This run uses the ASAP7 PDK with modified .lib files. The gates' delay, capacitance and power values were changed, so the results differ from those of the original ASAP7. The other PDK files (.lef, .gds, wire RC) are unchanged.

===== src/rtl/junior_bit_sequencer.sv =====
// ---------------------------------------------------------------------------
// junior_bit_sequencer
//
// Takes a request word and hands out its set bits one at a time, lowest
// index (junior) first. Each bit that is handed out is cleared from the
// internal pending word. When the last set bit has been taken, the block
// is ready for a new word again.
//
// Handshake rules (both interfaces):
//   A transfer happens on a rising clk edge where valid=1 and ready=1.
//   valid never depends on ready. While valid=1 and ready=0, the payload
//   holds stable until the transfer happens.
//
// Ports:
//   clk         clock, all state changes on the rising edge
//   rst         asynchronous, active-high reset
//   load_valid  load_word is valid
//   load_ready  block can accept a new word (state IDLE)
//   load_word   request word to drain
//   flush       synchronous abort of the current drain (no effect in IDLE)
//   out_valid   out_index/out_onehot/out_last are valid (state DRAIN)
//   out_ready   downstream accepts the current bit
//   out_index   binary index of the current junior set bit
//   out_onehot  one-hot of the current junior set bit
//   out_last    current bit is the final set bit of the word
//   zero_o      one-cycle pulse: a loaded word was all zeros
//   busy        drain in progress (state DRAIN); doubles as the FSM state view
// ---------------------------------------------------------------------------
module junior_bit_sequencer #(
    parameter int WORD_WIDTH  = 8,
    parameter int INDEX_WIDTH = $clog2(WORD_WIDTH)
) (
    input  logic                   clk,
    input  logic                   rst,
    input  logic                   load_valid,
    output logic                   load_ready,
    input  logic [WORD_WIDTH-1:0]  load_word,
    input  logic                   flush,
    output logic                   out_valid,
    input  logic                   out_ready,
    output logic [INDEX_WIDTH-1:0] out_index,
    output logic [WORD_WIDTH-1:0]  out_onehot,
    output logic                   out_last,
    output logic                   zero_o,
    output logic                   busy
);

    typedef enum logic {
        IDLE  = 1'b0,
        DRAIN = 1'b1
    } state_t;

    localparam logic [WORD_WIDTH-1:0] ONE = {{(WORD_WIDTH-1){1'b0}}, 1'b1};

    state_t                  state;
    state_t                  state_next;
    logic [WORD_WIDTH-1:0]   pending;
    logic [WORD_WIDTH-1:0]   pending_next;
    logic                    zero_next;

    logic [WORD_WIDTH-1:0]   lowest;
    logic [INDEX_WIDTH-1:0]  lowest_index;
    logic                    lowest_is_last;

    // Two's-complement trick: x & -x isolates the lowest set bit.
    assign lowest = pending & (~pending + ONE);

    // Exactly one bit set: non-zero and clearing the lowest bit leaves zero.
    assign lowest_is_last = (pending != '0) && ((pending & (pending - ONE)) == '0);

    // One-hot to binary encode; only one bit of lowest can be set.
    always_comb begin
        lowest_index = '0;
        for (int i = 0; i < WORD_WIDTH; i++) begin
            if (lowest[i]) begin
                lowest_index = lowest_index | INDEX_WIDTH'(i);
            end
        end
    end

    // State register
    always_ff @(posedge clk or posedge rst) begin
        if (rst) begin
            state   <= IDLE;
            pending <= '0;
            zero_o  <= 1'b0;
        end else begin
            state   <= state_next;
            pending <= pending_next;
            zero_o  <= zero_next;
        end
    end

    // Next-state logic
    always_comb begin
        state_next   = state;
        pending_next = pending;
        zero_next    = 1'b0;
        case (state)
            IDLE: begin
                if (load_valid) begin
                    if (load_word != '0) begin
                        pending_next = load_word;
                        state_next   = DRAIN;
                    end else begin
                        zero_next = 1'b1;
                    end
                end
            end
            DRAIN: begin
                // flush wins over a beat presented in the same cycle.
                if (flush) begin
                    pending_next = '0;
                    state_next   = IDLE;
                end else if (out_ready) begin
                    pending_next = pending & ~lowest;
                    if (lowest_is_last) begin
                        state_next = IDLE;
                    end
                end
            end
            default: begin
                pending_next = '0;
                state_next   = IDLE;
            end
        endcase
    end

    // Output logic: everything is a function of the registered state and
    // pending word, and forced to zero outside DRAIN.
    always_comb begin
        load_ready = 1'b0;
        out_valid  = 1'b0;
        busy       = 1'b0;
        out_onehot = '0;
        out_index  = '0;
        out_last   = 1'b0;
        case (state)
            IDLE: begin
                load_ready = 1'b1;
            end
            DRAIN: begin
                out_valid  = 1'b1;
                busy       = 1'b1;
                out_onehot = lowest;
                out_index  = lowest_index;
                out_last   = lowest_is_last;
            end
            default: begin
                load_ready = 1'b0;
            end
        endcase
    end

endmodule


===== config.mk =====
export PLATFORM = asap7
export DESIGN_NAME = junior_bit_sequencer
export DESIGN_NICKNAME = d
export VERILOG_FILES = /design/src/rtl/junior_bit_sequencer.sv
export SDC_FILE = /design/constraint.sdc
export NUM_CORES = 1
export LEC_CHECK = 0
export BUFFER_PORTS_ARGS = -buffer_cell BUFx2_ASAP7_75t_R
export CAP_MARGIN = 25
export CORE_ASPECT_RATIO = 1.25
export CORE_UTILIZATION = 40
export CORNER = TC
export DETAILED_ROUTE_END_ITERATION = 6
export PLACE_DENSITY_LB_ADDON = 0.15
export SLEW_MARGIN = 20
export SYNTH_ARGS = -nofsm -noshare
export SYNTH_HDL_FRONTEND = slang
export SYNTH_SLANG_ARGS = --single-unit
export TC_NLDM_LIB_FILES = /design/modified/asap7sc7p5t_AO_RVT_TT_nldm_211120.lib /design/modified/asap7sc7p5t_INVBUF_RVT_TT_nldm_220122.lib /design/modified/asap7sc7p5t_OA_RVT_TT_nldm_211120.lib /design/modified/asap7sc7p5t_SIMPLE_RVT_TT_nldm_211120.lib /design/modified/asap7sc7p5t_SEQ_RVT_TT_nldm_220123.lib

===== constraint.sdc =====
# times in ps, capacitances in fF
create_clock -name clk -period 355 [get_ports clk]
set_input_delay 35.5 -clock clk [delete_from_list [all_inputs] [get_ports clk]]
set_output_delay 35.5 -clock clk [all_outputs]
set_load 0.5 [all_outputs]

===== asap7_excerpts/config.mk =====
# Excerpt of asap7/config.mk
# A value set with ?= is a default, which the design's own settings replace.
export DONT_USE_CELLS          = *x1p*_ASAP7* *xp*_ASAP7*
export DONT_USE_CELLS          += SDF* ICG*
export IO_PLACER_H             ?= M4
export IO_PLACER_V             ?= M5
export MIN_ROUTING_LAYER       ?= M2
export MIN_CLK_ROUTING_LAYER   ?= M4
export MAX_ROUTING_LAYER       ?= M7

===== asap7_excerpts/tech.lef =====
# Excerpt of asap7/lef/asap7_tech_1x_201209.lef
LAYER M1
  TYPE ROUTING ;
  DIRECTION VERTICAL ;
  PITCH 0.036 ;
  WIDTH 0.018 ;
END M1
LAYER M2
  TYPE ROUTING ;
  DIRECTION HORIZONTAL ;
  WIDTH 0.018 ;
  PITCH 0.045 0.036 ;
END M2
LAYER M3
  TYPE ROUTING ;
  DIRECTION VERTICAL ;
  PITCH 0.036 ;
  WIDTH 0.018 ;
END M3
LAYER M4
  TYPE ROUTING ;
  DIRECTION HORIZONTAL ;
  PITCH 0.048 ;
  WIDTH 0.024 ;
END M4
LAYER M5
  TYPE ROUTING ;
  DIRECTION VERTICAL ;
  PITCH 0.048 ;
  WIDTH 0.024 ;
END M5
LAYER M6
  TYPE ROUTING ;
  DIRECTION HORIZONTAL ;
  PITCH 0.064 ;
  WIDTH 0.032 ;
END M6
LAYER M7
  TYPE ROUTING ;
  DIRECTION VERTICAL ;
  PITCH 0.064 ;
  WIDTH 0.032 ;
  TYPE ROUTING ;
  DIRECTION VERTICAL ;
END M7
# Excerpt of asap7/lef/asap7sc7p5t_28_R_1x_220121a.lef
SITE asap7sc7p5t
  CLASS CORE ;
  SIZE 0.054 BY 0.270 ;
END asap7sc7p5t

===== asap7_excerpts/setRC.tcl =====
# Excerpt of asap7/setRC.tcl
# kohm/um and fF/um, for estimates until the routed wires are extracted.
set_layer_rc -layer M2 -resistance 4.62311E-02 -capacitance 1.84542E-01
set_layer_rc -layer M3 -resistance 3.63251E-02 -capacitance 1.53955E-01
set_layer_rc -layer M4 -resistance 2.03083E-02 -capacitance 1.89434E-01
set_layer_rc -layer M5 -resistance 1.93005E-02 -capacitance 1.71593E-01
set_layer_rc -layer M6 -resistance 1.18619E-02 -capacitance 1.76146E-01
set_layer_rc -layer M7 -resistance 1.25311E-02 -capacitance 1.47030E-01
set_wire_rc -signal -resistance 3.23151E-02 -capacitance 1.73323E-01
set_wire_rc -clock -resistance 5.13971E-02 -capacitance 1.44549E-01

===== asap7_excerpts/modified/cells.lib =====
/* Modified .lib (not the original ASAP7 values) */
/* An excerpt, not the whole library; the values are the modified ones that the flow read. Cells:
   for some kinds of gate, the type with the most instances after synthesis of run 1. Some cells of
   the worst setup path after layout of run 1 are included. Some of that path's arcs have their
   delay table, with only the index points near the path's slews and loads. Where several tables fit
   an arc's edges, the slowest sets its delay; tables that set no delay on this path are left out.
   The other tables are samples, cut to their first index points. Units and nominal conditions, the
   same in each file, are given once. Everything else is left out. */
/* /design/modified/asap7sc7p5t_AO_RVT_TT_nldm_211120.lib (modified) */
library (asap7sc7p5t_AO_RVT_TT_nldm_211120) {
  delay_model : table_lookup;
  capacitive_load_unit (1,ff);
  leakage_power_unit : "1pW";
  time_unit : "1ps";
  voltage_unit : "1V";
  input_threshold_pct_fall : 50;
  input_threshold_pct_rise : 50;
  nom_voltage : 0.7;
  output_threshold_pct_fall : 50;
  output_threshold_pct_rise : 50;
  slew_lower_threshold_pct_fall : 10;
  slew_lower_threshold_pct_rise : 10;
  slew_upper_threshold_pct_fall : 90;
  slew_upper_threshold_pct_rise : 90;
  lu_table_template (delay_template_7x7_x1) {
    variable_1 : input_net_transition;
    variable_2 : total_output_net_capacitance;
  }
  power_lut_template (power_template_7x7_x1) {
    variable_1 : input_transition_time;
    variable_2 : total_output_net_capacitance;
  }
  cell (AO21x1_ASAP7_75t_R) {
    area : 0.08748;
    leakage_power () {
      value : 150.453;
    }
    pin (Y) {
      direction : output;
      function : "(A1 * A2) + (B)";
      max_capacitance : 46.08;
      timing () {
        related_pin : "A2";
        timing_sense : positive_unate;
        timing_type : combinational;
        cell_rise (delay_template_7x7_x1) {
          index_1 ("10, 20");
          index_2 ("0.72, 1.44, 2.88, 5.76");
          values ( \
            "24.9277, 29.4084, 37.5773, 53.2348", \
            "28.8634, 33.3278, 41.532, 57.1743" \
          );
        }
      }
      internal_power () {
        related_pin : "B";
        when : "(!A1 * !A2)";
        rise_power (power_template_7x7_x1) {
          index_1 ("5, 10");
          index_2 ("0.72, 1.44, 2.88");
          values ( \
            "0.108147, 0.112485, 0.116036", \
            "0.103696, 0.107789, 0.11147" \
          );
        }
      }
    }
    pin (A1) {
      direction : input;
      capacitance : 0.578266;
      rise_capacitance : 0.578266;
      fall_capacitance : 0.569378;
    }
    pin (A2) {
      direction : input;
      capacitance : 0.592821;
      rise_capacitance : 0.592821;
      fall_capacitance : 0.592394;
    }
    pin (B) {
      direction : input;
      capacitance : 0.593566;
      rise_capacitance : 0.58709;
      fall_capacitance : 0.593566;
    }
  }
}
/* /design/modified/asap7sc7p5t_INVBUF_RVT_TT_nldm_220122.lib (modified) */
library (asap7sc7p5t_INVBUF_RVT_TT_nldm_211120) {
  lu_table_template (delay_template_7x7_x1) {
    variable_1 : input_net_transition;
    variable_2 : total_output_net_capacitance;
  }
  cell (BUFx2_ASAP7_75t_R) {
    area : 0.0729;
    leakage_power () {
      value : 163.711;
    }
    pin (Y) {
      direction : output;
      function : "A";
      max_capacitance : 92.16;
      timing () {
        related_pin : "A";
        timing_sense : positive_unate;
        timing_type : combinational;
        cell_rise (delay_template_7x7_x1) {
          index_1 ("10, 20");
          index_2 ("1.44, 2.88");
          values ( \
            "24.2409, 28.4458", \
            "28.4259, 32.6592" \
          );
        }
      }
    }
    pin (A) {
      direction : input;
      capacitance : 0.560993;
      rise_capacitance : 0.560993;
      fall_capacitance : 0.560941;
    }
  }
  cell (INVx1_ASAP7_75t_R) {
    area : 0.04374;
    leakage_power () {
      value : 105.387;
    }
    pin (Y) {
      direction : output;
      function : "!A";
      max_capacitance : 46.08;
      timing () {
        related_pin : "A";
        timing_sense : negative_unate;
        timing_type : combinational;
        cell_rise (delay_template_7x7_x1) {
          index_1 ("5, 10, 20");
          index_2 ("0.72, 1.44");
          values ( \
            "9.67001, 13.7777", \
            "12.1791, 16.2623", \
            "16.2305, 21.376" \
          );
        }
      }
    }
    pin (A) {
      direction : input;
      capacitance : 0.880298;
      rise_capacitance : 0.880298;
      fall_capacitance : 0.879899;
    }
  }
}
/* /design/modified/asap7sc7p5t_OA_RVT_TT_nldm_211120.lib (modified) */
library (asap7sc7p5t_OA_RVT_TT_nldm_211120) {
  lu_table_template (delay_template_7x7_x1) {
    variable_1 : input_net_transition;
    variable_2 : total_output_net_capacitance;
  }
  cell (OAI21x1_ASAP7_75t_R) {
    area : 0.11664;
    leakage_power () {
      value : 211.528;
    }
    pin (Y) {
      direction : output;
      function : "(!A1 * !A2) + (!B)";
      max_capacitance : 46.08;
      timing () {
        related_pin : "A1";
        timing_sense : negative_unate;
        timing_type : combinational;
        cell_rise (delay_template_7x7_x1) {
          index_1 ("5, 10");
          index_2 ("0.72, 1.44, 2.88");
          values ( \
            "9.7117, 12.3905, 17.707", \
            "11.1377, 13.8434, 19.1934" \
          );
        }
      }
    }
    pin (A1) {
      direction : input;
      capacitance : 1.1569;
      rise_capacitance : 1.1569;
      fall_capacitance : 1.14093;
    }
    pin (A2) {
      direction : input;
      capacitance : 0.990597;
      rise_capacitance : 0.990597;
      fall_capacitance : 0.990519;
    }
    pin (B) {
      direction : input;
      capacitance : 1.30072;
      rise_capacitance : 1.29849;
      fall_capacitance : 1.30072;
    }
  }
}
/* /design/modified/asap7sc7p5t_SIMPLE_RVT_TT_nldm_211120.lib (modified) */
library (asap7sc7p5t_SIMPLE_RVT_TT_nldm_211120) {
  lu_table_template (delay_template_7x7_x1) {
    variable_1 : input_net_transition;
    variable_2 : total_output_net_capacitance;
  }
  power_lut_template (power_template_7x7_x1) {
    variable_1 : input_transition_time;
    variable_2 : total_output_net_capacitance;
  }
  cell (AND3x1_ASAP7_75t_R) {
    area : 0.08748;
    leakage_power () {
      value : 100.76;
    }
    pin (Y) {
      direction : output;
      function : "(A * B * C)";
      max_capacitance : 46.08;
      timing () {
        related_pin : "B";
        timing_sense : positive_unate;
        timing_type : combinational;
        cell_rise (delay_template_7x7_x1) {
          index_1 ("10, 20, 40");
          index_2 ("0.72, 1.44");
          values ( \
            "20.2441, 23.3849", \
            "22.144, 25.2669", \
            "25.4149, 28.6448" \
          );
        }
      }
      internal_power () {
        related_pin : "C";
        rise_power (power_template_7x7_x1) {
          index_1 ("5, 10");
          index_2 ("0.72, 1.44, 2.88");
          values ( \
            "0.108649, 0.113389, 0.118483", \
            "0.105076, 0.109599, 0.114723" \
          );
        }
      }
    }
    pin (A) {
      direction : input;
      capacitance : 0.737194;
      rise_capacitance : 0.736378;
      fall_capacitance : 0.737194;
    }
    pin (B) {
      direction : input;
      capacitance : 0.691269;
      rise_capacitance : 0.691269;
      fall_capacitance : 0.676376;
    }
    pin (C) {
      direction : input;
      capacitance : 0.690362;
      rise_capacitance : 0.690362;
      fall_capacitance : 0.674096;
    }
  }
  cell (MAJx2_ASAP7_75t_R) {
    area : 0.13122;
    leakage_power () {
      value : 285.129;
    }
    pin (Y) {
      direction : output;
      function : "(A * B) + (A * C) + (B * C)";
      max_capacitance : 92.16;
      timing () {
        related_pin : "A";
        timing_sense : positive_unate;
        timing_type : combinational;
        cell_rise (delay_template_7x7_x1) {
          index_1 ("5, 10, 20");
          index_2 ("1.44, 2.88, 5.76");
          values ( \
            "26.1678, 30.8112, 38.6953", \
            "27.9491, 32.5832, 40.467", \
            "31.8551, 36.4711, 44.3539" \
          );
        }
      }
    }
    pin (A) {
      direction : input;
      capacitance : 0.585666;
      rise_capacitance : 0.585309;
      fall_capacitance : 0.585666;
    }
    pin (B) {
      direction : input;
      capacitance : 1.10516;
      rise_capacitance : 1.09639;
      fall_capacitance : 1.10516;
    }
    pin (C) {
      direction : input;
      capacitance : 0.93983;
      rise_capacitance : 0.93983;
      fall_capacitance : 0.939014;
    }
  }
  cell (NAND2x1_ASAP7_75t_R) {
    area : 0.08748;
    leakage_power () {
      value : 122.256;
    }
    pin (Y) {
      direction : output;
      function : "(!A) + (!B)";
      max_capacitance : 46.08;
      timing () {
        related_pin : "A";
        timing_sense : negative_unate;
        timing_type : combinational;
        cell_rise (delay_template_7x7_x1) {
          index_1 ("5, 10");
          index_2 ("0.72, 1.44, 2.88");
          values ( \
            "10.3771, 13.3413, 19.1228", \
            "12.0925, 15.154, 20.9162" \
          );
        }
      }
    }
    pin (A) {
      direction : input;
      capacitance : 1.0793;
      rise_capacitance : 1.0793;
      fall_capacitance : 1.03983;
    }
    pin (B) {
      direction : input;
      capacitance : 1.07946;
      rise_capacitance : 1.07784;
      fall_capacitance : 1.07946;
    }
  }
  cell (NOR2x1_ASAP7_75t_R) {
    area : 0.08748;
    leakage_power () {
      value : 97.6547;
    }
    pin (Y) {
      direction : output;
      function : "(!A * !B)";
      max_capacitance : 46.08;
      timing () {
        related_pin : "A";
        timing_sense : negative_unate;
        timing_type : combinational;
        cell_rise (delay_template_7x7_x1) {
          index_1 ("5, 10, 20");
          index_2 ("0.72, 1.44, 2.88");
          values ( \
            "9.11622, 11.872, 17.301", \
            "10.5931, 13.3707, 18.8279", \
            "12.938, 16.0287, 21.5152" \
          );
        }
      }
    }
    pin (A) {
      direction : input;
      capacitance : 1.02139;
      rise_capacitance : 0.983018;
      fall_capacitance : 1.02139;
    }
    pin (B) {
      direction : input;
      capacitance : 1.03752;
      rise_capacitance : 1.03752;
      fall_capacitance : 1.035;
    }
  }
  cell (OR4x1_ASAP7_75t_R) {
    area : 0.10206;
    leakage_power () {
      value : 149.229;
    }
    pin (Y) {
      direction : output;
      function : "(A) + (B) + (C) + (D)";
      max_capacitance : 46.08;
      timing () {
        related_pin : "A";
        timing_sense : positive_unate;
        timing_type : combinational;
        cell_rise (delay_template_7x7_x1) {
          index_1 ("5, 10");
          index_2 ("0.72, 1.44, 2.88");
          values ( \
            "16.6007, 20.3715, 27.5338", \
            "18.6854, 22.4384, 29.6073" \
          );
        }
      }
    }
    pin (A) {
      direction : input;
      capacitance : 0.608098;
      rise_capacitance : 0.608098;
      fall_capacitance : 0.604348;
    }
    pin (B) {
      direction : input;
      capacitance : 0.562892;
      rise_capacitance : 0.551895;
      fall_capacitance : 0.562892;
    }
    pin (C) {
      direction : input;
      capacitance : 0.558733;
      rise_capacitance : 0.54777;
      fall_capacitance : 0.558733;
    }
    pin (D) {
      direction : input;
      capacitance : 0.578577;
      rise_capacitance : 0.565888;
      fall_capacitance : 0.578577;
    }
  }
  cell (TIEHIx1_ASAP7_75t_R) {
    area : 0.04374;
    leakage_power () {
      value : 1.09604;
    }
    pin (H) {
      direction : output;
      function : "1";
    }
  }
  cell (XOR2x2_ASAP7_75t_R) {
    area : 0.16038;
    leakage_power () {
      value : 387.658;
    }
    pin (Y) {
      direction : output;
      function : "(A * !B) + (!A * B)";
      max_capacitance : 92.16;
      timing () {
        related_pin : "A";
        timing_sense : negative_unate;
        timing_type : combinational;
        when : "B";
        cell_rise (delay_template_7x7_x1) {
          index_1 ("40, 80");
          index_2 ("1.44, 2.88");
          values ( \
            "51.105, 55.7053", \
            "60.1573, 64.7335" \
          );
        }
      }
    }
    pin (A) {
      direction : input;
      capacitance : 1.26155;
      rise_capacitance : 1.14963;
      fall_capacitance : 1.26155;
    }
    pin (B) {
      direction : input;
      capacitance : 1.33168;
      rise_capacitance : 1.33168;
      fall_capacitance : 1.32114;
    }
  }
}
/* /design/modified/asap7sc7p5t_SEQ_RVT_TT_nldm_220123.lib (modified) */
library (asap7sc7p5t_SEQ_RVT_TT_nldm_220123) {
  lu_table_template (delay_template_7x7) {
    variable_1 : input_net_transition;
    variable_2 : total_output_net_capacitance;
  }
  power_lut_template (passive_power_template_7x1) {
    variable_1 : input_transition_time;
  }
  cell (DFFASRHQNx1_ASAP7_75t_R) {
    area : 0.37908;
    leakage_power () {
      value : 294.326;
    }
    pin (QN) {
      direction : output;
      function : "IQN";
      max_capacitance : 46.08;
      timing () {
        related_pin : "CLK";
        timing_sense : non_unate;
        timing_type : rising_edge;
        cell_fall (delay_template_7x7) {
          index_1 ("10, 20, 40");
          index_2 ("5.76, 11.52");
          values ( \
            "64.2521, 81.1153", \
            "66.8754, 83.74", \
            "71.2993, 88.1759" \
          );
        }
      }
    }
    pin (CLK) {
      direction : input;
      capacitance : 0.64343;
      rise_capacitance : 0.64343;
      fall_capacitance : 0.640923;
      internal_power () {
        when : "(!D * !RESETN * !SETN * !QN)";
        rise_power (passive_power_template_7x1) {
          index_1 ("5, 10, 20");
          values ( \
            "0.216281, 0.213927, 0.209975" \
          );
        }
      }
    }
    pin (D) {
      direction : input;
      capacitance : 0.780734;
      rise_capacitance : 0.780734;
      fall_capacitance : 0.776669;
    }
    pin (RESETN) {
      direction : input;
      capacitance : 1.02831;
      rise_capacitance : 1.02831;
      fall_capacitance : 1.02488;
    }
    pin (SETN) {
      direction : input;
      capacitance : 1.50044;
      rise_capacitance : 1.49736;
      fall_capacitance : 1.50044;
    }
    ff (IQN,IQNN) {
      clear : "!SETN";
      clocked_on : "CLK";
      next_state : "!D";
      preset : "!RESETN";
    }
  }
}

Results with the modified .lib:
; The excerpt's cells in the synthesized netlist of run 1
[synth_cell_usage]
columns = cell, n, total_area_um2
row1 = INVx1, 13, 0.569
row2 = AND3x1, 11, 0.962
row3 = DFFASRHQNx1, 10, 3.791
row4 = AO21x1, 8, 0.700
row5 = OAI21x1, 5, 0.583
row6 = BUFx2, 5, 0.364
row7 = NAND2x1, 4, 0.350
row8 = NOR2x1, 4, 0.350
row9 = OR4x1, 3, 0.306
row10 = XOR2x2, 1, 0.160
row11 = MAJx2, 1, 0.131
row12 = TIEHIx1, 1, 0.044
row13 = other types (13), 32, 3.353
row14 = all cells, 98, 11.664

; Slew, load and delay along the final worst setup path of run 1
; Loads are pin plus wire capacitance. Wire resistance can move a delay away from a plain table lookup.
[layout_path_start]
path_type = flip-flop to output port
launch_clk_at_ps = 54.4
[layout_arcs]
columns = cell, pins, edge_in_out, input_wire_delay_ps, input_slew_ps, fanout, load_fF, cell_delay_ps
row1 = DFFASRHQNx1, CLK->QN, rise->fall, 0.0, 31.1, 10, 9.83, 80.7
row2 = XOR2x2, A->Y, fall->rise, 0.9, 68.1, 1, 0.71, 55.1
row3 = AO21x1, A2->Y, rise->rise, 0.1, 13.0, 1, 0.67, 25.8
row4 = AO21x1, A2->Y, rise->rise, 0.1, 14.9, 2, 2.17, 35.4
row5 = AND3x1, B->Y, rise->rise, 0.1, 32.1, 1, 0.65, 23.8
row6 = BUFx2, A->Y, rise->rise, 0.1, 11.4, 1, 0.72, 22.7
[layout_capture]
t_arrival_ps = 299.1
required_ps = 319.5
slack_ps = 20.4

Results with the modified .lib:
==> impl_metrics.tcl, run 1 <==
set metrics [dict create \
    routed-wl-m4_um 24 \
    r2r_cells 5 \
    overflow 0 \
    cts_resized 0 \
    root_buffer "BUFx2" \
    die_h_um 8.036 \
    pre_cts_ws_ps 77.68 \
    syn-instance-count 98 \
    clkLatencyLatePin_ps 55 \
    clk_pin_slew_ps 31 \
    cp.required_ps 320 \
    ctsHoldBuffers 0 \
    dp_hpwl_um 205.5 \
    p_leak_nw 13.03 \
    grt_pass1_vias 921 \
    ys_top_cells_by_area "DFFASRHQNx1, AND3x1, AND2x2" \
    dpl_cell_area_um2 14.67 \
    grtUsageTotal_pct 5.651 \
    drv_slew 0 \
    initial_core_util_pct 41.32 \
    synth.top_cell.area_share_pct 32.50 \
    final_area_um2 15.09 \
    place_congestion 0.4760 \
    synth_area_per_cell_um2 0.1190 \
    drt-initial-drc-count 11 \
    worst_pin_slew_ps 155.6 \
    finalClockSkew_ps 4.039 \
    cp_cell_sequence "XOR2x2 > AO21x1 > AO21x1 > AND3x1 > BUFx2" \
    coreArea_um2 28.23 \
    ys_ff_latch 10 \
    ant_nets 0 \
    hold_depth 3 \
    drtPass1Iterations 2 \
    dieArea_um2 54.88 \
    layout_min_cycle_time_ps 334.6 \
    rsz0062_at_grt "no" \
    timing.final.crit_share_pct 94.25 \
    yosys_most_used_dff "DFFASRHQNx1" \
    crit_slowest_cell "DFFASRHQNx1" \
    fin_nets 144 \
    netlist_area_um2 11.66 \
    cpMostUsedCell "AO21x1" \
    yosysWarnings 1 \
    status "finished, final reports clean" \
    drc 0 \
    worstPathMaxFanout 10 \
    grt_max_degree 12 \
    grt_pass1_wl_um 389 \
    io_pins 29 \
    crit_path_max_incr_delay_ps 81 \
    yosys.area.top_type "DFFASRHQNx1" \
    synthMostInstantiatedCell "INVx1" \
    finalSetupViolCount 0 \
    portBuffers 28 \
    drt-total-wl_um 242 \
    power_density_nw_per_um2 18280 \
    wl_m3_um 121 \
    numCtsBuffers 3 \
    crit_arrival_ps 299 \
    slew_headroom_pct 51.37 \
    utilization_pct 53.46 \
    m2_length_um 80 \
    syn_to_final_growth_pct 29.37 \
    num_rows 22 \
    irDropWorstVdd_mv 7.599 \
    post_drt_wl_per_cell_um 1.391 \
    cts.sinks 10 \
    clk_path_buf_depth 2 \
    critical_path_class "register to primary output" \
    endpoint_kind "primary output" \
    drive_gt1_share_pct 41.54 \
    netlist_top_cells_count "INVx1, AND3x1, DFFASRHQNx1" \
    htreeDepth 1 \
    drv_cap 0 \
    yosysUniqueCellTypes 25 \
    cp-start-kind "register" \
    fin_ws_ps 20.42 \
    cts_tree "built" \
    die_x_um 6.829 \
    vias 968 \
    max_freq_mhz 2989 \
    cts_setup_buffers 0 \
    diodes 0 \
    async_reset_ff_share_pct 100.0 \
    ys_seq_area_share_pct 32.50 \
    viasPerCell 5.563 \
    hold_violations 0 \
    tns_ps 0 \
    hp-class "input pin to register" \
]
## kinds of logic after synthesis
family          after synthesis  share of synthesized area, %
compound gates               29                         27.50
xor+xnor                      1                         1.375
fa+ha+maj                     1                         1.125
buf+inv                      22                         11.00
flops                        10                         32.50
other cells                   1                        0.3750
simple gates                 34                         26.13
## flip-flops by register name, indices dropped and copies added (netlist names)
signal	count
pending	8
state	1
zero_o	1
## power breakdown
part           leakage (nW)  switching (mW)  total (mW)  internal (mW)
logic                  10.8          0.0769       0.165         0.0880
clock network         0.614          0.0144      0.0293         0.0149
registers              1.66          0.0408      0.0816         0.0408
## path summary, 6_finish.rpt
check                      slack (ps)         start         end
setup / recovery                   20    pending[5]    out_last
hold / removal                     11  load_word[5]  pending[5]
setup reg to reg                   96         state  pending[2]
hold reg to reg                    67    pending[1]  pending[1]
max in group asynchronous         298           rst       state
min in group asynchronous          30           rst      zero_o
## per-layer routing
| metal | vias up | track usage [%] | share of wire (%) |
|---|---|---|---|
| M2 | 519 | 11.29 | 33 |
| M7 | - | 0 | 0 |
| M1 | 384 | - | - |
| M5 | 0 | 2.928 | 5.8 |
| M3 | 50 | 11.00 | 50 |
| M4 | 15 | 2.508 | 9.9 |
| M6 | 0 | 0 | 0 |
## metrics by stage
stage | power [mW] | instances | hold WS [ps]
after floorplan | 0.2262 | 107 | 44.38
after global placement | 0.2471 | 170 | 69.68
after detailed placement | 0.2474 | 170 | 67.96
after CTS | 0.2766 | 174 | 10.40
after global routing | 0.2874 | 174 | 9.397
final | 0.2758 | 174 | 11.45
## final cells by class
| class | count | area (um2) |
|---|---|---|
| Multi-Input combinational cell | 65 | 6.546 |
| Sequential cell | 10 | 3.791 |
| Inverter | 13 | 0.5686 |
| Timing Repair Buffer | 28 | 2.041 |
| Tie cell | 10 | 0.4374 |
| Clock buffer | 4 | 0.4228 |
| Fill cell | 180 | 13.14 |
| Tap cell | 44 | 1.283 |
## placed cells by master (no fill, tap or decap), types with 2 or more instances in the layout
cell type and instances:
INVx1 13, AND3x1 11, AO22x2 2, OAI22x1 2, AOI21x1 2, AND2x2 8
OA21x2 5, OAI21x1 5, AO21x2 2, AO21x1 8, DFFASRHQNx1 10, NAND2x1 4
BUFx2 31, TIEHIx1 10, AND4x1 2, OR4x1 3, NOR2x1 4
## critical path, delay by kind of cell (launching register included)
| kind | cells | cell delay (ps) |
|---|---|---|
| DFF | 1 | 81 |
| AOI/OAI and AO/OA | 2 | 61 |
| and+or+nand+nor | 1 | 24 |
| buffers and inverters | 1 | 23 |
| xor gates and xnor gates | 1 | 55 |
Note: power is estimated with default switching activity, not from simulation.
==> inputs of run 2 (changes only) <==
--- a/config.mk
+++ b/config.mk
@@ -11,7 +11,7 @@
 export CORE_UTILIZATION = 40
 export CORNER = TC
 export DETAILED_ROUTE_END_ITERATION = 6
-export PLACE_DENSITY_LB_ADDON = 0.15
+export PLACE_DENSITY = 0.66
 export SLEW_MARGIN = 20
 export SYNTH_ARGS = -nofsm -noshare
 export SYNTH_HDL_FRONTEND = slang
==> constraint.sdc (replaced) <==
# times in ps, capacitances in fF
create_clock -name clk -period 360 [get_ports clk]
set_input_delay 36 -clock clk [delete_from_list [all_inputs] [get_ports clk]]
set_output_delay 36 -clock clk [all_outputs]
set_load 0.5 [all_outputs]
Results with the modified .lib:
==> run 2 against run 1 <==
  * Register-to-register slack improved by 8 ps
  * Global-route usage decreased by 0.055 points
  * Die area unchanged
  * Critical path type unchanged
==> impl_metrics.tcl, run 2 (same netlist as run 1, synthesis figures left out) <==
set metrics [dict create \
    cts_tree "built" \
    drt-initial-drc-count 28 \
    numCtsBuffers 3 \
    final_area_um2 15.09 \
    ant_nets 0 \
    rsz0062_at_grt "no" \
    worstPathMaxFanout 10 \
    worst_pin_slew_ps 154.7 \
    layout_min_cycle_time_ps 334.6 \
    cts_setup_buffers 0 \
    placed_cells 170 \
    dpl_cell_area_um2 14.67 \
    vias 946 \
    cts.sinks 10 \
    cp.required_ps 324 \
    layout_common_cells "BUFx2, INVx1, AND3x1" \
    place_congestion 0.4880 \
    fillers 168 \
    drv_cap 0 \
    grtUsageTotal_pct 5.597 \
    crit_slowest_cell "DFFASRHQNx1" \
    cp-start-kind "register" \
    htreeDepth 1 \
    power_density_nw_per_um2 18010 \
    holdWs_ps 11.62 \
    crit_path_max_incr_delay_ps 80 \
    utilization_pct 53.46 \
    p_leak_nw 13.03 \
    slew_headroom_pct 51.66 \
    clkLatencyLatePin_ps 55 \
    drive_gt1_share_pct 41.54 \
    die_x_um 6.829 \
    cp_cell_sequence "XOR2x2 > AO21x1 > AO21x1 > AND3x1 > BUFx2" \
    dp_hpwl_um 199.5 \
    hold_violations 0 \
    coreArea_um2 28.23 \
    diodes 0 \
    endpoint_kind "primary output" \
    critPathTopFamily "flip-flops" \
    fin_cells 174 \
    critical_path_class "register to primary output" \
    die_h_um 8.036 \
    drv_slew 0 \
    syn_to_final_growth_pct 29.37 \
    grt_pass1_wl_um 391 \
    timing.critical_path.buf_inv 1 \
    clk_path_buf_depth 2 \
    finalSetupViolCount 0 \
    tns_ps 0 \
    largest_reg_flops 8 \
    hp-class "input pin to register" \
    cpMostUsedCell "AO21x1" \
    irDropWorstVdd_mv 6.747 \
    layout_commonest_cell "BUFx2" \
    grt_max_degree 12 \
    overflow 0 \
    drtPass1Iterations 2 \
    clk_pin_slew_ps 31 \
    num_rows 22 \
    io_pins 29 \
    cts_resized 0 \
    timing.final.crit_share_pct 92.94 \
    portBuffers 28 \
    crit_arrival_ps 299 \
    root_buffer "BUFx2" \
    viasPerCell 5.437 \
    grt_pass1_vias 896 \
    finalClockSkew_ps 3.998 \
    max_freq_mhz 2989 \
    initial_core_util_pct 41.32 \
    drc 0 \
    ctsHoldBuffers 0 \
    drt-total-wl_um 239 \
    post_drt_wl_per_cell_um 1.374 \
    reg.largest.list "pending x8, state x1, zero_o x1" \
    top_register "pending" \
    fin_nets 144 \
    status "finished, final reports clean" \
    dieArea_um2 54.88 \
]
[run 2: cell counts in the layout (fill, tap and decap cells not counted)]
No cell type changed its count.
[run 2: stage by stage]
step	total power, mW	setup slack, ps
6_report	0.2717	25.43
5_1_grt	0.2835	14.93
4_1_cts	0.2732	24.72
3_5_place_dp	0.2441	82.46
3_3_place_gp	0.2426	86.40
2_1_floorplan	0.2231	112.8
[run 2: cell type report]
cell class,count,area [um2],area share [%]
tie cells,10,0.4374,2.899
flip-flops and latches,10,3.791,25.12
well taps,44,1.283,8.502
clock buffers,4,0.4228,2.802
inverters,13,0.5686,3.768
multi-input cells,65,6.546,43.38
repair buffers,28,2.041,13.53
[run 2: worst reg2reg max path, delay by kind of cell, from the launching register on]
kind	cells	stage delay [ps]
and+or+nand+nor	1	38
DFF	1	75
AOI/OAI and AO/OA	4	128
[run 2: final timing paths]
kind	startpoint	to	slack, ps	cells after the start
setup / recovery	pending[5]	out_last	25	5
hold / removal	load_word[5]	pending[5]	12	3
setup reg to reg	state	pending[2]	105	5
hold reg to reg	pending[1]	pending[1]	71	1
max in group asynchronous	rst	pending[6]	303	2
min in group asynchronous	rst	pending[3]	31	2
[run 2: report_power, final]
group / leakage, nW / switching [mW] / total (mW) / internal [mW]
logic: 10.8 / 0.0764 / 0.163 / 0.0868
clock network: 0.614 / 0.0142 / 0.0288 / 0.0146
registers: 1.66 / 0.0395 / 0.0797 / 0.0403
total: 13.0 / 0.130 / 0.272 / 0.142
[run 2: routing by layer]
metal / vias up / wire, um / part of all wire [%] / global-route usage, %
M6: 0 / 0 / 0 / 0
M2: 501 / 86 / 36 / 11.88
M3: 50 / 114 / 48 / 10.17
M4: 11 / 28 / 12 / 2.751
M7: - / 0 / 0 / 0
M5: 0 / 9 / 3.8 / 2.928
M1: 384 / - / - / -
==> inputs of run 3 (changes only) <==
==> constraint.sdc (replaced) <==
# times in ps, capacitances in fF
create_clock -name clk -period 360 [get_ports clk]
set_input_delay 54 -clock clk [delete_from_list [all_inputs] [get_ports clk]]
set_output_delay 54 -clock clk [all_outputs]
set_load 0.5 [all_outputs]
Results with the modified .lib:
==> run 3 against run 2 <==
  * Critical path depth unchanged
  * Clock power about the same
  * Worst hold slack improved by 18 ps
  * Die area unchanged
  * Largest power group unchanged
  * First-iteration DRC count decreased by 39%
  * Sequential power decreased by 9.2%
  * Cell area increased by 5.2%
  * Fmax decreased by 3.0%
  * Final cell count increased by 5.2%
  * Sequential share of layout area decreased by 1.2 points
==> impl_metrics.tcl, run 3 (same netlist as run 1, synthesis figures left out) <==
set metrics [dict create \
    status "finished, final reports clean" \
    drc 0 \
    drive_gt1_share_pct 45.32 \
    cts_resized 0 \
    cts_setup_buffers 0 \
    fin_nets 153 \
    holdWs_ps 29.24 \
    clk_path_buf_depth 2 \
    initial_core_util_pct 41.32 \
    clkLatencyLatePin_ps 55 \
    irDropWorstVdd_mv 6.645 \
    cp-start-kind "register" \
    worstPathMaxFanout 7 \
    drt-total-wl_um 246 \
    m2_length_um 85 \
    r2r_slack_ps 106 \
    grt_pass1_vias 918 \
    max_freq_mhz 2898 \
    portBuffers 28 \
    clk_pin_slew_ps 31 \
    drtPass1Iterations 2 \
    power_density_nw_per_um2 18170 \
    die_h_um 8.036 \
    wl_m3_um 119 \
    syn_to_final_growth_pct 36.12 \
    drt-initial-drc-count 17 \
    layout_commonest_cell "BUFx2" \
    p_sw_mw 0.1351 \
    layout_common_cells "BUFx2, INVx1, AND3x1" \
    cts.sinks 10 \
    layout_min_cycle_time_ps 345.1 \
    overflow 0 \
    vias 977 \
    slew_headroom_pct 52.10 \
    power_frac_comb_pct 65.0 \
    drv_cap 0 \
    hold_depth 3 \
    coreArea_um2 28.23 \
    critical_path_class "register to primary output" \
    dp_hpwl_um 199.2 \
    cp.required_ps 306 \
    root_buffer "BUFx2" \
    intPower_mw 0.1534 \
    rsz0062_at_grt "no" \
    grt_max_degree 12 \
    power.share.clock_pct 10.0 \
    tns_ps 0 \
    dieArea_um2 54.88 \
    diodes 0 \
    placed_cells 171 \
    post_drt_wl_per_cell_um 1.344 \
    endpoint_kind "primary output" \
    pwr-share-seq_pct 25.1 \
    finalSetupViolCount 0 \
    io_pins 29 \
    grt_pass1_wl_um 409 \
    die_x_um 6.829 \
    finalClockSkew_ps 4.014 \
    p_leak_nw 14.37 \
    ctsHoldBuffers 0 \
    crit_arrival_ps 291 \
    routed-wl-m4_um 32 \
    hp-class "input pin to register" \
    cts_tree "built" \
    timing.final.crit_share_pct 95.85 \
    switching_share_pct 46.83 \
    numCtsBuffers 3 \
    grtUsageTotal_pct 5.905 \
    min_from "load_word[1]" \
    largest_reg_flops 8 \
    r2r_start "state" \
    reg.largest.list "pending x8, state x1, zero_o x1" \
    min_to "pending[1]" \
    worst_pin_slew_ps 153.3 \
    htreeDepth 1 \
    num_rows 22 \
    top_register "pending" \
    place_congestion 0.4899 \
    r2r-end "pending[2]" \
    ant_nets 0 \
    r2r_cells 5 \
    fin_cells 183 \
    hold_violations 0 \
    drv_slew 0 \
    viasPerCell 5.339 \
]
-- run 3: cell type report --
class                      count  area, um2
inverter                      13     0.5686
timing repair buffer          37      2.829
sequential                    10      3.791
multi-input combinational     65      6.546
clock buffer                   4     0.4228
tie                           10     0.4374
tap                           44      1.283
fill                         166      12.35
-- run 3: metal layers --
| layer | track usage, % | share of wire, % | up-vias |
|---|---|---|---|
| M3 | 11.33 | 48 | 55 |
| M1 | - | - | 402 |
| M6 | 0 | 0 | 0 |
| M5 | 2.928 | 3.7 | 0 |
| M4 | 2.427 | 13 | 8 |
| M2 | 12.31 | 35 | 512 |
| M7 | 0 | 0 | - |
-- run 3: critical path, cell delays in order, from the launching register on --
cell,delay [ps]
DFFASRHQNx1,72
XOR2x2,53
AO21x1,26
AO21x1,37
AND3x1,25
BUFx2,23
-- run 3: worst max path at each step --
stage / from / endpoint / slack, ps
after floorplan: pending[5] / out_last / 95
after global placement: load_word[7] / pending[7] / 68
after detailed placement: load_word[7] / pending[7] / 65
after CTS: pending[0] / out_last / 5
after global routing: pending[6] / out_last / 4
final: pending[6] / out_last / 15
-- run 3: power groups by stage --
stage	Combinational (mW)	Sequential (mW)	Clock, mW
finish	0.187	0.0724	0.0287
global route	0.197	0.0741	0.0308
CTS	0.166	0.0798	0.0292
detailed placement	0.165	0.0805	0
global placement	0.164	0.0802	0
floorplan	0.174	0.0488	0
-- run 3: per-stage QoR --
step | util [%] | setup WS [ps] | total power [mW] | area [um2]
global placement | 52.27 | 68.40 | 0.2446 | 14.76
detailed placement | 52.27 | 65.03 | 0.2459 | 14.76
CTS | 53.77 | 5.307 | 0.2750 | 15.18
finish | 56.25 | 14.94 | 0.2885 | 15.88
floorplan | - | 94.84 | 0.2231 | 12.06
global route | 56.25 | 3.984 | 0.3017 | 15.88
